--- src/rtl/dzcpu_useq_if.sv ---
`default_nettype none
// ============================================================================
//  Module      : dzcpu_useq_if
//  Description : Bus between the dzcpu core and its microcode sequencer.
//                Carries the opcode/LUT inputs, microcode ROM address/data,
//                stall and Z inputs, and the per-uop strobes.
//                Optional IRQ signals are present only when
//                DZCPU_USEQ_IRQ_EN is defined.
//  Revision    : 1.0 - initial release
// ============================================================================
interface dzcpu_useq_if #(
    parameter int ADDR_W = 8,
    parameter int UOP_W  = 13
`ifdef DZCPU_USEQ_IRQ_EN
    ,
    parameter int N_IRQ  = 5
`endif
);
    logic [7:0]        iMop;
    logic              iMopValid;
    logic [ADDR_W-1:0] iFlowIdx;
    logic [ADDR_W-1:0] iCbFlowIdx;
    logic [UOP_W-1:0]  iUop;
    logic              iZ;
    logic              iStall;
    logic [ADDR_W-1:0] oUpc;
    logic              oUopValid;
    logic              oPcInc;
    logic              oFlagsUpdate;
    logic              oEof;
    logic              oError;
`ifdef DZCPU_USEQ_IRQ_EN
    logic [N_IRQ-1:0]  iIrqReq;
    logic              iIme;
    logic [N_IRQ-1:0]  oIrqAck;
`endif

    // Sequencer side
    modport slave (
        input  iMop, iMopValid, iFlowIdx, iCbFlowIdx, iUop, iZ, iStall,
        output oUpc, oUopValid, oPcInc, oFlagsUpdate, oEof, oError
`ifdef DZCPU_USEQ_IRQ_EN
        ,
        input  iIrqReq, iIme,
        output oIrqAck
`endif
    );

    // Core / ROM / LUT side
    modport master (
        output iMop, iMopValid, iFlowIdx, iCbFlowIdx, iUop, iZ, iStall,
        input  oUpc, oUopValid, oPcInc, oFlagsUpdate, oEof, oError
`ifdef DZCPU_USEQ_IRQ_EN
        ,
        output iIrqReq, iIme,
        input  oIrqAck
`endif
    );
endinterface
`default_nettype wire

--- src/rtl/dzcpu_useq.sv ---
`default_nettype none
// ============================================================================
//  Module      : dzcpu_useq
//  Description : Microcode sequencer for the dzcpu core. Owns the micro-PC,
//                dispatches opcodes to their flow start index (main LUT, or
//                CB LUT on a JCB uop), steps flows until end-of-flow, honours
//                memory stalls and Z-conditional early exit, and flags a
//                sticky error if the micro-PC runs off the end of the ROM.
//                Define DZCPU_USEQ_IRQ_EN to enable interrupt flow entry on
//                instruction boundaries.
//  Revision    : 1.0 - initial release
// ============================================================================
module dzcpu_useq #(
    parameter int ADDR_W          = 8,
    parameter int UOP_W           = 13,
    parameter int CTRL_W          = 6
`ifdef DZCPU_USEQ_IRQ_EN
    ,
    parameter int N_IRQ           = 5,
    parameter int IRQ_FLOW_BASE   = 170,
    parameter int IRQ_FLOW_STRIDE = 12
`endif
) (
    input  logic        iClock,
    input  logic        iReset,
    dzcpu_useq_if.slave bus
);

    typedef enum logic [0:0] {
        S_DISPATCH = 1'b0,
        S_RUN      = 1'b1
    } state_t;

    // Bit positions inside the control field
    localparam int CB_EOF  = 0;
    localparam int CB_INC  = 1;
    localparam int CB_FU   = 2;
    localparam int CB_COND = 3;
    localparam int CB_CPOL = 4;
    localparam int CB_JCB  = 5;

    localparam logic [ADDR_W-1:0] UPC_LAST = {ADDR_W{1'b1}};

    state_t            state_q, state_d;
    logic [ADDR_W-1:0] upc_q,   upc_d;
    logic              error_q, error_d;

    logic [CTRL_W-1:0] ctrl_w;
    logic              step_w;
    logic              end_w;
    logic              irq_take_w;
    logic [ADDR_W-1:0] irq_flow_w;
    logic              unused_w;

    // The opcode byte only feeds the external LUTs; low uop bits belong to the datapath
    assign unused_w = ^{bus.iMop, bus.iUop};

    assign ctrl_w = bus.iUop[UOP_W-1 -: CTRL_W];

    // A uop executes only in RUN with memory ready; reset suppresses every strobe
    assign step_w = (state_q == S_RUN) && !bus.iStall && !iReset;

    // Unconditional EOF, or COND exit when Z differs from CPOL
    assign end_w = ctrl_w[CB_EOF] | (ctrl_w[CB_COND] & (bus.iZ ^ ctrl_w[CB_CPOL]));

`ifdef DZCPU_USEQ_IRQ_EN
    logic [N_IRQ-1:0] irq_onehot_w;

    // Isolate the lowest pending request line
    assign irq_onehot_w = bus.iIrqReq & (~bus.iIrqReq + N_IRQ'(1));
    assign irq_take_w   = step_w & end_w & bus.iIme & (|bus.iIrqReq);
    assign bus.oIrqAck  = irq_take_w ? irq_onehot_w : '0;

    // Map the winning line to its flow entry point
    always_comb begin
        irq_flow_w = '0;
        for (int k = 0; k < N_IRQ; k++) begin
            if (irq_onehot_w[k]) begin
                irq_flow_w = ADDR_W'(IRQ_FLOW_BASE + k * IRQ_FLOW_STRIDE);
            end
        end
    end
`else
    assign irq_take_w = 1'b0;
    assign irq_flow_w = '0;
`endif

    // Next-state selection: end > JCB > wrap-error > increment
    always_comb begin
        state_d = state_q;
        upc_d   = upc_q;
        error_d = error_q;
        case (state_q)
            S_DISPATCH: begin
                if (bus.iMopValid && !bus.iStall) begin
                    upc_d   = bus.iFlowIdx;
                    state_d = S_RUN;
                end
            end
            S_RUN: begin
                if (step_w) begin
                    if (end_w) begin
                        // An accepted interrupt chains straight into its flow
                        if (irq_take_w) begin
                            upc_d = irq_flow_w;
                        end else begin
                            state_d = S_DISPATCH;
                        end
                    end else if (ctrl_w[CB_JCB]) begin
                        upc_d = bus.iCbFlowIdx;
                    end else if (upc_q == UPC_LAST) begin
                        // Never fall through into flow 0; abandon and flag
                        error_d = 1'b1;
                        upc_d   = '0;
                        state_d = S_DISPATCH;
                    end else begin
                        upc_d = upc_q + ADDR_W'(1);
                    end
                end
            end
            default: begin
                state_d = S_DISPATCH;
            end
        endcase
    end

    // Sequencer state registers with synchronous reset
    always_ff @(posedge iClock) begin
        if (iReset) begin
            state_q <= S_DISPATCH;
            upc_q   <= '0;
            error_q <= 1'b0;
        end else begin
            state_q <= state_d;
            upc_q   <= upc_d;
            error_q <= error_d;
        end
    end

    assign bus.oUpc         = upc_q;
    assign bus.oUopValid    = step_w;
    assign bus.oPcInc       = step_w & ctrl_w[CB_INC];
    assign bus.oFlagsUpdate = step_w & ctrl_w[CB_FU];
    assign bus.oEof         = step_w & end_w;
    assign bus.oError       = error_q;

endmodule
`default_nettype wire

--- src/flat_wrapper.sv ---
// flat-port wrapper written by rule: the top's interface ports become plain ports
module dzcpu_useq_flat 
#(
    parameter int ADDR_W          = 8,
    parameter int UOP_W           = 13,
    parameter int CTRL_W          = 6

)
  (iClock, iReset, bus_iMop, bus_iMopValid, bus_iFlowIdx, bus_iCbFlowIdx, bus_iUop, bus_iZ, bus_iStall, bus_oUpc, bus_oUopValid, bus_oPcInc, bus_oFlagsUpdate, bus_oEof, bus_oError);
  dzcpu_useq_if #(.ADDR_W(ADDR_W), .UOP_W(UOP_W)) bus_i ();
  input  logic iClock;
  input  logic iReset;
  input wire logic [$bits(bus_i.iMop)-1:0] bus_iMop;
  input wire logic [$bits(bus_i.iMopValid)-1:0] bus_iMopValid;
  input wire logic [$bits(bus_i.iFlowIdx)-1:0] bus_iFlowIdx;
  input wire logic [$bits(bus_i.iCbFlowIdx)-1:0] bus_iCbFlowIdx;
  input wire logic [$bits(bus_i.iUop)-1:0] bus_iUop;
  input wire logic [$bits(bus_i.iZ)-1:0] bus_iZ;
  input wire logic [$bits(bus_i.iStall)-1:0] bus_iStall;
  output wire logic [$bits(bus_i.oUpc)-1:0] bus_oUpc;
  output wire logic [$bits(bus_i.oUopValid)-1:0] bus_oUopValid;
  output wire logic [$bits(bus_i.oPcInc)-1:0] bus_oPcInc;
  output wire logic [$bits(bus_i.oFlagsUpdate)-1:0] bus_oFlagsUpdate;
  output wire logic [$bits(bus_i.oEof)-1:0] bus_oEof;
  output wire logic [$bits(bus_i.oError)-1:0] bus_oError;
  assign bus_i.iMop = bus_iMop;
  assign bus_i.iMopValid = bus_iMopValid;
  assign bus_i.iFlowIdx = bus_iFlowIdx;
  assign bus_i.iCbFlowIdx = bus_iCbFlowIdx;
  assign bus_i.iUop = bus_iUop;
  assign bus_i.iZ = bus_iZ;
  assign bus_i.iStall = bus_iStall;
  assign bus_oUpc = bus_i.oUpc;
  assign bus_oUopValid = bus_i.oUopValid;
  assign bus_oPcInc = bus_i.oPcInc;
  assign bus_oFlagsUpdate = bus_i.oFlagsUpdate;
  assign bus_oEof = bus_i.oEof;
  assign bus_oError = bus_i.oError;
  dzcpu_useq #(.ADDR_W(ADDR_W), .UOP_W(UOP_W), .CTRL_W(CTRL_W)) u_core (.iClock(iClock), .iReset(iReset), .bus(bus_i));
endmodule
--- config.mk ---
export PLATFORM = ihp-sg13g2
export DESIGN_NAME = dzcpu_useq_flat
export DESIGN_NICKNAME = d
export VERILOG_FILES = /design/src/rtl/dzcpu_useq_if.sv /design/src/rtl/dzcpu_useq.sv /design/src/flat_wrapper.sv
export SDC_FILE = /design/constraint.sdc
export NUM_CORES = 1
export LEC_CHECK = 0
export BUFFER_PORTS_ARGS = -buffer_cell sg13g2_buf_4
export CAP_MARGIN = 15
export CORE_AREA = 25 25 88 91
export DETAILED_ROUTE_END_ITERATION = 8
export DIE_AREA = 0 0 113 116
export PLACE_DENSITY = 0.68
export SLEW_MARGIN = 40
export SYNTH_ARGS = -nofsm -noshare
export SYNTH_HDL_FRONTEND = slang
export SYNTH_SLANG_ARGS = --single-unit
--- constraint.sdc ---
create_clock -name iClock -period 1.72 [get_ports iClock]
set_clock_uncertainty 0.2 [all_clocks]
set_input_delay 0.172 -clock iClock [delete_from_list [all_inputs] [get_ports iClock]]
set_output_delay 0.172 -clock iClock [all_outputs]
set_load 0.02 [all_outputs]
=== Yosys cells after proc, flatten, opt, wreduce, memory -nomap -nowiden ===
Index checks and enable logic that the tools add are counted.

* Latch bits: 0
* Bits in writable memories: 0
* Logic and storage cells: 36
* Register bits: 10
* Output and inout bits: 13
* Input bits: 42
* Memory bits (read-only): 0
* Memories kept: 0

* Equality and inequality tests: 4
* $lt $le $gt $ge: 0
* Reductions and logical operators: 7
* Div/mod/pow operators: 0
* Muxes and demuxes: 12
* Add/subtract/negate cells: 1
* Multiply operators: 0
* Shift-type cells: 0
* Bitwise logic cells: 9

{| class="wikitable"
|+ Operator list
! cell !! count
|-
| two-way mux 8 bit || 5
|-
| case mux 8 bit (2 select lines) || 1
|-
| adder 8 x 1 -> 8 bit, second input constant || 1
|-
| equality test 8 bit, second input constant || 1
|-
| two-way mux 1 bit || 5
|-
| AND reduction 5 bit || 1
|-
| AND 1 bit || 4
|-
| inequality test 2 bit, second input constant || 2
|-
| logical AND 1 bit || 3
|-
| inverter 1 bit || 3
|-
| AND reduction 3 bit || 1
|-
| zero test 1 bit || 2
|-
| inequality test 2 x 1 -> 1 bit, second input constant || 1
|-
| case mux 1 bit (2 select lines) || 1
|-
| bitwise OR 1 bit || 1
|-
| bitwise XOR 1 bit || 1
|}

=== Logic depth before layout (Yosys ltp) ===
Gate-level depths: netlist (run 1).

* Depth in word-level cells: 6
* Mapped depth: 6

=== Worst setup path before layout (run 1) ===
OpenSTA, ideal clock, no wires.

* Path kind: reg-to-reg
* From: register u_core.upc_q[1], in the netlist u_core.bus.oUpc[1]
* To: register u_core.state_q
* Path slack: 0.390 ns
* Buffers on the path: 1
* Data required time: 1.394 ns
* Arrival: 1.004 ns
* Stages on the path, launching flop included: 7
* Library setup time: 0.126 ns
* Clock period less this slack: 1.330 ns
* Path through: dfrbpq_1 -> and4_1 -> buf_4 -> and4_1 -> and4_1 -> or3_1 -> a21oi_2

* Cells in the longest elaborated chain, start to end: 6

{| class="wikitable"
|+ RTL lines
! element !! line !! text
|-
| start, declared || dzcpu_useq.sv:45 || <nowiki>logic [ADDR_W-1:0] upc_q, upc_d;</nowiki>
|-
| start signal, assigned || dzcpu_useq.sv:135 || <nowiki>upc_q <= upc_d;</nowiki>
|-
| equality test 8 bit || dzcpu_useq.sv:111 || <nowiki>end else if (upc_q == UPC_LAST) begin</nowiki>
|-
| two-way mux 1 bit || dzcpu_useq.sv:111 ||
|-
| two-way mux 1 bit || dzcpu_useq.sv:109 || <nowiki>end else if (ctrl_w[CB_JCB]) begin</nowiki>
|-
| two-way mux 1 bit || dzcpu_useq.sv:102 || <nowiki>if (end_w) begin</nowiki>
|-
| two-way mux 1 bit || dzcpu_useq.sv:101 || <nowiki>if (step_w) begin</nowiki>
|-
| case mux 1 bit (2 select lines) || dzcpu_useq.sv:93 || <nowiki>case (state_q)</nowiki>
|-
| end signal, assigned || dzcpu_useq.sv:134 || <nowiki>state_q <= state_d;</nowiki>
|-
| end, declared || dzcpu_useq.sv:44 || <nowiki>state_t state_q, state_d;</nowiki>
|}

Every way passes these cells.
A chain may end at the register's enable or synchronous reset.

=== Worst setup path after layout (run 1) ===
* From: input port iReset
* To: register u_core.upc_q[1], in the netlist u_core.bus.oUpc[1]

* Cells in the longest elaborated chain, start to end: 4

{| class="wikitable"
|+ RTL lines
! element !! line !! text
|-
| start, declared || flat_wrapper.sv:12 || <nowiki>input logic iReset;</nowiki>
|-
| zero test 1 bit || dzcpu_useq.sv:61 || <nowiki>assign step_w = (state_q == S_RUN) && !bus.iStall && !iReset;</nowiki>
|-
| logical AND 1 bit || dzcpu_useq.sv:61 ||
|-
| inequality test 2 bit (no source line) || - ||
|-
| AND reduction 3 bit (no source line) || - ||
|}

Parallel ways exist; a longest one is shown, timed or not.

==> metrics, run 1 <==
fin. max-slew vios 0; largest net degree at the start of global routing 9; number of max-fanout violations in the final report 0; Layout Nets 198; mapped cell area 0.00137 mm²; area delta synth->final 49.9%; fillers 248; Max Clk Rate 649 MHz; Metal2 WL 2090 µm; max_slew headroom 91.4%; first-pass GRT wire length 5900 µm; Post CTS Setup Buffer Count 0; outcome complete, no violations; Avg Inst Size Synth 13.5 µm²; Synth area leaders dfrbpq_1 (36%), a21oi_1 (12%), o21ai_1 (6.0%); Logic pwr share 21.9%; hold path depth 3; top-area cell type share of the netlist area 35.9%; post-synthesis instance total 101; YS warnings 1; DR iter-0 viols 73; initial core utilization 34.1%; Crit path largest cell delay 0.36 ns; Hold Fails Final Rpt 0; H-tree levels 1; Hold EP u_core.bus.oUpc[7]$_SDFFE_PP0P_; PostCTS Resize Cnt 0; Clock Latency Late Sink 0.16 ns; cell breakdown of the critical path dlygate4sd3_1 -> buf_4 -> nor3_2 -> a21oi_1 -> buf_1 -> a221oi_1; post-layout min period 1.54 ns; GP Congestion 0.521; final setup vio count 0; Clock transition at path regs 0.06 ns; vias in the first global route 889; CP endpoint kind flop; min-delay worst type input port to flop; Tapcell Cnt 0; die width 113 µm; number of diodes 0; CTS tree built; height of the die 116 µm; flop2flop setup slack 0.29 ns; drt total wl 3750 µm; WHS 0.0271 ns; Int Power 0.430 mW; PwrDens 268 mW/mm²; unrepaired setup endpoints after global routing false; register area share after synthesis 35.9%; net switching power 0.118 mW; Metal4 WL 50 µm; critical path class input port to flop; Worst EP required 1.55 ns; R2R Path Start u_core.state_q$_SDFF_PP0_; cell taking the most area after synthesis dfrbpq_1; Critical path origin iReset; share of power burned in registers 62.6%; Post-DP HPWL 3150 µm; number of max-cap violations 0; Reg2Reg Capture Point u_core.bus.oUpc[1]$_SDFFE_PP0P_; R2R depth 5; PortBufs 39; switch share 21.6%; Worst Path Max Fanout 7; DR WL/cell 24.4 µm; total number of vias 848; DIE AREA 0.0131 mm²; # DRC 0; share of cells above drive strength 1 29.9%; Via density 5.51; Worst Hold Launch bus_iFlowIdx[7]; Hold Buf Count CTS 2; Primary FF master, synth dfrbpq_1; row cnt 17; startpoint types input port; #FFs+latches synth 10; Slew @ Worst Pin 0.217 ns; gr ovfl total 0; fin crit share 89.7%; CTS root buffer buf_2; leakage power total 135 nW; DRT Pass-1 Iters 4; core area 0.00401 mm²; CTS Buf Count 3; CP bufs+invs 3; Max Root-Sink Buffers 2; Clk network pwr share 15.4%; setup TNS 0 ns; Pwr Total 0.549 mW; worst-case vdd ir drop 3010 µV; CP Data Arrival Time 1.37 ns; slowest stage cell on the critical path dlygate4sd3_1; Routed Antenna Nets 0; initial antenna violation count 0; GRT Total Usage 4.13%; I/O pin total 55; Metal3 wire len 1620 µm; Unique masters post-synth 27; Largest delay share family, worst path buffers and inverters; clk sinks 10
cells in the final DEF, fill, tap and decap left out, drive strengths merged, types with 2 or more instances in the layout:
master / n
and4: 3
a221oi: 3
tiehi: 10
nand4: 2
inv: 8
nor2b: 2
a21oi: 20
xnor2: 4
nand2: 9
buf: 47
a21o: 2
and2: 4
nor2: 7
nor3: 5
o21ai: 9
dfrbpq: 10
dlygate4sd3: 2
nand3: 2
cells by family (layout without fill, tap and decap cells):
group / after synthesis / after routing / share of synthesized area [%]
DFF: 10 / 10 / 35.9
other: 1 / 10 / 0.531
xor gates and xnor gates: 5 / 5 / 5.31
and+or+nand+nor: 37 / 37 / 25.0
buffers and inverters: 13 / 57 / 7.44
AOI/OAI and AO/OA: 35 / 35 / 25.9
sequential cells by signal, summed over array words and instances (netlist names):
name,flops
u_core.bus.oUpc,8
u_core.bus.oError,1
u_core.state_q,1
cells in the mapped netlist, drive strengths merged (2+ instances only):
library cell and n:
o21ai 9, buf 5, nand2 9, nor2b 2, nand3 2, and4 3
dfrbpq 10, a21o 2, nor2 7, nand4 2, a221oi 3, xnor2 4
and2 4, inv 8, nor3 5, a21oi 20
power by group through the flow:
stage / Sequential, mW / Clock [mW] / Combinational [mW]
floorplan: 0.353 / 0 / 0.0482
global placement: 0.349 / 0 / 0.116
detailed placement: 0.349 / 0 / 0.118
CTS: 0.343 / 0.0915 / 0.122
global route: 0.345 / 0.0998 / 0.133
finish: 0.344 / 0.0846 / 0.121
how the worst max path moves through the flow:
stage                                                 end  cells after the start
after global placement    u_core.bus.oUpc[1]$_SDFFE_PP0P_                      7
final                     u_core.bus.oUpc[1]$_SDFFE_PP0P_                      6
after floorplan                 u_core.state_q$_SDFF_PP0_                      6
after detailed placement  u_core.bus.oUpc[1]$_SDFFE_PP0P_                      7
after global routing      u_core.bus.oUpc[3]$_SDFFE_PP0P_                      6
after CTS                 u_core.bus.oUpc[2]$_SDFFE_PP0P_                      6
layer usage:
layer   vias up  share of wire, %  GRT usage (%)
Metal5        -                 0              0
Metal4        0               1.3              0
Metal2      379                56           10.5
Metal1      459                 -              -
Metal3       10                43           6.38
through the flow:
| stage | utilization, % | std cells | cell area, µm² | setup slack [ns] |
|---|---|---|---|---|
| after global routing | 51.1 | 154 | 2050 | 0.0719 |
| after floorplan | - | 110 | 1430 | 0.390 |
| after CTS | 51.1 | 154 | 2050 | 0.190 |
| final | 51.1 | 154 | 2050 | 0.178 |
| after detailed placement | 49.6 | 149 | 1990 | 0.294 |
| after global placement | 49.6 | 149 | 1990 | 0.282 |
worst reg2reg max path, stage by stage (launching register included):
cell and delay (ns):
dfrbpq_1 0.28, inv_8 0.05, nor3_2 0.19, a21oi_1 0.22, buf_1 0.18, a221oi_1 0.17
area by class of cell:
cell class / instances / area, µm² / area share (%)
Tie cell: 10 / 72.6 / 3.54
Inverter: 8 / 56.2 / 2.75
Timing Repair Buffer: 46 / 635 / 31.0
Multi-Input combinational cell: 77 / 767 / 37.5
Clock buffer: 3 / 27.2 / 1.33
Sequential cell: 10 / 490 / 23.9
No activity file was read; power rests on OpenSTA's default activity.
==> inputs of run 2 (changes only) <==
--- a/config.mk
+++ b/config.mk
@@ -5,12 +5,13 @@
 export SDC_FILE = /design/constraint.sdc
 export NUM_CORES = 1
 export LEC_CHECK = 0
+export ABC_AREA = 1
 export BUFFER_PORTS_ARGS = -buffer_cell sg13g2_buf_4
 export CAP_MARGIN = 15
 export CORE_AREA = 25 25 88 91
 export DETAILED_ROUTE_END_ITERATION = 8
 export DIE_AREA = 0 0 113 116
-export PLACE_DENSITY = 0.68
+export PLACE_DENSITY = 0.67
 export SLEW_MARGIN = 40
 export SYNTH_ARGS = -nofsm -noshare
 export SYNTH_HDL_FRONTEND = slang
==> run 2 against run 1 <==
Compared with the run above: routed wire length is 2.4% lower; flip-flop and latch count unchanged; die area unchanged; critical path depth increased by 1; first-iteration DRC count shrank 48%; worst setup slack gained 0.031 ns; count of clock-buffer cells in the layout is the same; combinational power barely moved; via count down 4.4%; utilization shrank 1.6 points; synthesized area down 3.5%; clock power hardly changed; critical endpoint is now u_core.bus.oUpc[3]$_SDFFE_PP0P_; largest cell class unchanged.
==> metrics, run 2 <==
number of max-fanout violations in the final report 0; row cnt 17; most frequent cells in the layout buf_4 (39), a21oi_1 (20), o21ai_1 (16); Worst Path Max Fanout 8; gr ovfl total 0; R2R Path Start u_core.state_q$_SDFF_PP0_; Via density 5.23; cell taking the most area after synthesis dfrbpq_1; YS warnings 1; max_slew headroom 90.8%; #FFs+latches synth 10; I/O pin total 55; share of cells above drive strength 1 31.6%; DP Worst Slack 0.234 ns; top-area cell type share of the netlist area 37.1%; DRT Pass-1 Iters 4; register area share after synthesis 37.1%; # DRC 0; drt total wl 3660 µm; Clock transition at path regs 0.06 ns; die width 113 µm; most numerous cell in the Yosys netlist a21oi_1; Tapcell Cnt 0; clk sinks 10; initial antenna violation count 0; Post-DP HPWL 3180 µm; CP Data Arrival Time 1.36 ns; post-synthesis instance total 103; Slew @ Worst Pin 0.230 ns; outcome complete, no violations; total number of vias 811; CTS root buffer buf_2; CTS Buf Count 3; DIE AREA 0.0131 mm²; Primary FF master, synth dfrbpq_1; Hold Fails Final Rpt 0; CP endpoint kind flop; Avg Inst Size Synth 12.8 µm²; worst-case vdd ir drop 2010 µV; final setup vio count 0; Max Clk Rate 662 MHz; Reg2Reg Capture Point u_core.bus.oUpc[3]$_SDFFE_PP0P_; largest net degree at the start of global routing 9; setup TNS 0 ns; DR WL/cell 23.6 µm; Post CTS Setup Buffer Count 0; Clock Latency Late Sink 0.16 ns; R2R depth 7; DR iter-0 viols 38; Hold Buf Count CTS 1; PortBufs 39; area delta synth->final 50.5%; leakage power total 137 nW; startpoint types flop; H-tree levels 1; most common cell after layout, fill and taps aside buf_4; number of diodes 0; GP Congestion 0.561; Post-synth top cells a21oi_1 (20), o21ai_1 (16), nand2_1 (12); Worst EP required 1.56 ns; fin. max-slew vios 0; Layout Nets 199; Max Root-Sink Buffers 2; critical path class flop to flop; first-pass GRT wire length 5770 µm; number of max-cap violations 0; flop2flop setup slack 0.21 ns; slack of the critical path 0.209 ns; mapped cell area 0.00132 mm²; fin crit share 87.9%; Synth area leaders dfrbpq_1 (37%), a21oi_1 (14%), o21ai_1 (11%); GRT Total Usage 4.05%; unrepaired setup endpoints after global routing false; PostCTS Resize Cnt 0; Critical Path End u_core.bus.oUpc[3]$_SDFFE_PP0P_; Critical path origin u_core.state_q$_SDFF_PP0_; core area 0.00401 mm²; PwrDens 278 mW/mm²; Routed Antenna Nets 0; CTS tree built; Unique masters post-synth 24; height of the die 116 µm; post-layout min period 1.51 ns; max reg flops 8; min-delay worst type input port to flop; vias in the first global route 846; initial core utilization 32.9%
[run 2: cell types whose count changed in the layout (fill, tap and decap cells not counted), moves of 4 or more]
| cell | change |
|---|---|
| and2_1 | -4 |
| nand2b_1 | +5 |
| nand3_1 | +5 |
| nor2_1 | -4 |
| nor3_1 | -4 |
| o21ai_1 | +7 |
[run 2: power breakdown]
part           switching, mW  internal, mW
Combinational         0.0550        0.0650
Sequential            0.0142         0.332
Clock                 0.0498        0.0348
[run 2: metal layers]
metal   track usage (%)  routed length [µm]  vias up
Metal5                0                   0        -
Metal4                0                  18        0
Metal3             6.47                1720       10
Metal2             10.1                1930      349
Metal1                -                   -      452
[run 2: layout make-up]
type / instances / area (µm²)
Fill cell: 255 / 2020
Multi-Input combinational cell: 78 / 729
Timing Repair Buffer: 43 / 604
Sequential cell: 10 / 490
Tie cell: 10 / 72.6
Inverter: 11 / 61.7
Clock buffer: 3 / 27.2
[run 2: logic make-up after synthesis]
kind of cell	Yosys count	synth area share, %
xor+xnor	2	2.20
buf+inv	14	7.02
other cells	1	0.550
flops	10	37.1
compound gates	39	27.6
simple gates	37	25.4
[run 2: critical path: stages, from the launching register on]
cell and delay [ns]:
dfrbpq_1 0.26, inv_2 0.12, buf_1 0.18, nand3b_1 0.13
nand2_1 0.15, buf_1 0.20, o21ai_1 0.09, a21oi_1 0.07
[run 2: per-stage QoR]
step | area (µm²) | hold slack, ns | cells | util (%) | total power [mW]
finish | 1980 | 0.00597 | 155 | 49.5 | 0.551
floorplan | 1380 | 0.0219 | 112 | - | 0.405
global placement | 1940 | 0.0929 | 151 | 48.4 | 0.468
global route | 1980 | 0.00548 | 155 | 49.5 | 0.580
detailed placement | 1940 | 0.103 | 151 | 48.4 | 0.471
CTS | 1980 | 0.00182 | 155 | 49.5 | 0.557
[run 2: worst min path at each step]
stage / from / to / slack [ns] / cells after the start
floorplan: iReset / u_core.bus.oError$_SDFFE_PP0P_ / 0.02 / 1
global placement: u_core.bus.oError$_SDFFE_PP0P_ / u_core.bus.oError$_SDFFE_PP0P_ / 0.09 / 2
detailed placement: u_core.bus.oError$_SDFFE_PP0P_ / u_core.bus.oError$_SDFFE_PP0P_ / 0.10 / 2
CTS: bus_iMopValid / u_core.state_q$_SDFF_PP0_ / 0.002 / 3
global route: bus_iFlowIdx[4] / u_core.bus.oUpc[4]$_SDFFE_PP0P_ / 0.005 / 3
finish: bus_iMopValid / u_core.state_q$_SDFF_PP0_ / 0.006 / 3
==> inputs of run 3 (changes only) <==
--- a/config.mk
+++ b/config.mk
@@ -12,6 +12,7 @@
 export DETAILED_ROUTE_END_ITERATION = 8
 export DIE_AREA = 0 0 113 116
 export PLACE_DENSITY = 0.67
+export SKIP_LAST_GASP = 1
 export SLEW_MARGIN = 40
 export SYNTH_ARGS = -nofsm -noshare
 export SYNTH_HDL_FRONTEND = slang
==> constraint.sdc (replaced) <==
create_clock -name iClock -period 1.72 [get_ports iClock]
set_clock_uncertainty 0.2 [all_clocks]
set_input_delay 0 -clock iClock [delete_from_list [all_inputs] [get_ports iClock]]
set_output_delay 0 -clock iClock [all_outputs]
set_load 0.02 [all_outputs]
==> run 3 against run 2 <==
Compared with the run above: utilization is 9.8 points higher; sequential power hardly changed; die area stayed put; largest cell class is now buffers; critical path type unchanged; global-route usage is 0.29 points higher; worst setup slack worse by 0.084 ns; non-clock buffer count is 26 higher; largest power group unchanged; count of clock-buffer cells in the layout stayed put.
==> metrics, run 3 (synthesis results as in run 2) <==
final setup vio count 0; Max Root-Sink Buffers 2; critical path class flop to flop; most common cell after layout, fill and taps aside buf_4; number of max-cap violations 0; startpoint types flop; GRT Total Usage 4.34%; H-tree levels 1; Tapcell Cnt 0; row cnt 17; max reg flops 8; DR iter-0 viols 53; core area 0.00401 mm²; total number of vias 936; Metal3 wire len 1790 µm; drt total wl 4060 µm; CP Data Arrival Time 1.43 ns; GP Congestion 0.561; first-pass GRT wire length 6300 µm; setup TNS 0 ns; area delta synth->final 80.3%; gr ovfl total 0; initial antenna violation count 0; Layout Nets 225; Worst Path Max Fanout 5; Worst Hold Launch bus_iUop[8]; Hold EP bus_oPcInc; net switching power 0.126 mW; Clk network pwr share 14.4%; max_slew headroom 92.7%; R2R Path Start u_core.bus.oUpc[1]$_SDFFE_PP0P_; number of max-fanout violations in the final report 0; min-delay worst type input port to output port; initial core utilization 32.9%; Top Layer Used Metal4; DRT Pass-1 Iters 4; R2R depth 7; Max Clk Rate 627 MHz; flop2flop setup slack 0.12 ns; DR WL/cell 22.5 µm; hold path depth 3; I/O pin total 55; Int Power 0.467 mW; Worst EP required 1.56 ns; leakage power total 122 nW; # DRC 0; clk sinks 10; CTS root buffer buf_2; Metal4 WL 98 µm; largest net degree at the start of global routing 9; die width 113 µm; DIE AREA 0.0131 mm²; Logic pwr share 26.9%; Clock transition at path regs 0.05 ns; fillers 223; Reg2Reg Capture Point u_core.bus.oUpc[7]$_SDFFE_PP0P_; switch share 21.2%; PortBufs 39; Hold Fails Final Rpt 0; PwrDens 249 mW/mm²; CTS tree built; height of the die 116 µm; vias in the first global route 940; post-layout min period 1.60 ns; Metal2 WL 2180 µm; CTS Buf Count 3; Via density 5.17; Slew @ Worst Pin 0.182 ns; number of diodes 0; worst-case vdd ir drop 2070 µV; share of cells above drive strength 1 28.7%; share of power burned in registers 58.7%; fin. max-slew vios 0; Clock Latency Late Sink 0.17 ns; Pwr Total 0.593 mW; CP endpoint kind flop; fin crit share 92.8%; outcome complete, no violations; Routed Antenna Nets 0; Post-DP HPWL 3180 µm; most frequent cells in the layout buf_4 (39), dlygate4sd3_1 (23), a21oi_1 (20)
[run 3: cell count changes in the layout (fill, tap and decap cells not counted), sizes merged]
cell and delta:
dlygate4sd3 +22, buf +4
[run 3: final cells by class]
type / count / area, µm² / area share [%]
Clock buffer: 3 / 27.2 / 1.14
Multi-Input combinational cell: 78 / 729 / 30.7
Tie cell: 10 / 72.6 / 3.05
Timing Repair Buffer: 69 / 992 / 41.7
Inverter: 11 / 61.7 / 2.59
Sequential cell: 10 / 495 / 20.8
[run 3: how the worst max path moves through the flow]
stage / start / to / slack [ns] / cells after the start
after floorplan: u_core.bus.oUpc[0]$_SDFFE_PP0P_ / u_core.bus.oError$_SDFFE_PP0P_ / 0.44 / 7
after global placement: u_core.state_q$_SDFF_PP0_ / u_core.bus.oUpc[0]$_SDFFE_PP0P_ / 0.23 / 7
after detailed placement: u_core.state_q$_SDFF_PP0_ / u_core.bus.oUpc[3]$_SDFFE_PP0P_ / 0.23 / 7
after CTS: u_core.bus.oUpc[0]$_SDFFE_PP0P_ / u_core.bus.oUpc[7]$_SDFFE_PP0P_ / 0.04 / 7
after global routing: u_core.bus.oUpc[1]$_SDFFE_PP0P_ / u_core.bus.oUpc[7]$_SDFFE_PP0P_ / -0.03 / 7
final: u_core.bus.oUpc[1]$_SDFFE_PP0P_ / u_core.bus.oUpc[7]$_SDFFE_PP0P_ / 0.12 / 7
[run 3: power groups by stage]
| stage | Sequential [mW] | Clock (mW) | Combinational [mW] |
|---|---|---|---|
| 6_report | 0.348 | 0.0853 | 0.159 |
| 5_1_grt | 0.350 | 0.0995 | 0.174 |
| 4_1_cts | 0.346 | 0.0896 | 0.159 |
| 3_5_place_dp | 0.352 | 0 | 0.119 |
| 3_3_place_gp | 0.351 | 0 | 0.117 |
| 2_1_floorplan | 0.356 | 0 | 0.0493 |
[run 3: repair_timing]
action	CTS	global route
setup buffers	0	4
endpoints found under the hold margin	10	0
resized for setup	0	3
hold buffers	23	0
endpoints found under the setup margin	0	1
[run 3: per-stage QoR]
stage                     instance area [µm²]  std cells  util (%)  hold WS (ns)  worst slack (ns)
final                                    2380        181      59.3        0.0121             0.124
after global routing                     2380        181      59.3        0.0213           -0.0251
after CTS                                2340        177      58.5        0.0127            0.0418
after detailed placement                 1940        151      48.4       -0.0579             0.234
after global placement                   1940        151      48.4       -0.0611             0.229
after floorplan                          1380        112         -        -0.151             0.436
[run 3: metal layers]
layer   vias to the layer above  GRT usage [%]
Metal2                      406           11.1
Metal5                        -              0
Metal1                      505              -
Metal3                       25           6.72
Metal4                        0              0
[run 3: critical path, stage by stage (launching register included)]
cell and delay, ns:
dfrbpq_2 0.22, nand3_1 0.16, nor3_2 0.19, nand4_1 0.12, nand3_1 0.07, nand2_1 0.06
dlygate4sd3_1 0.39, a21oi_1 0.06
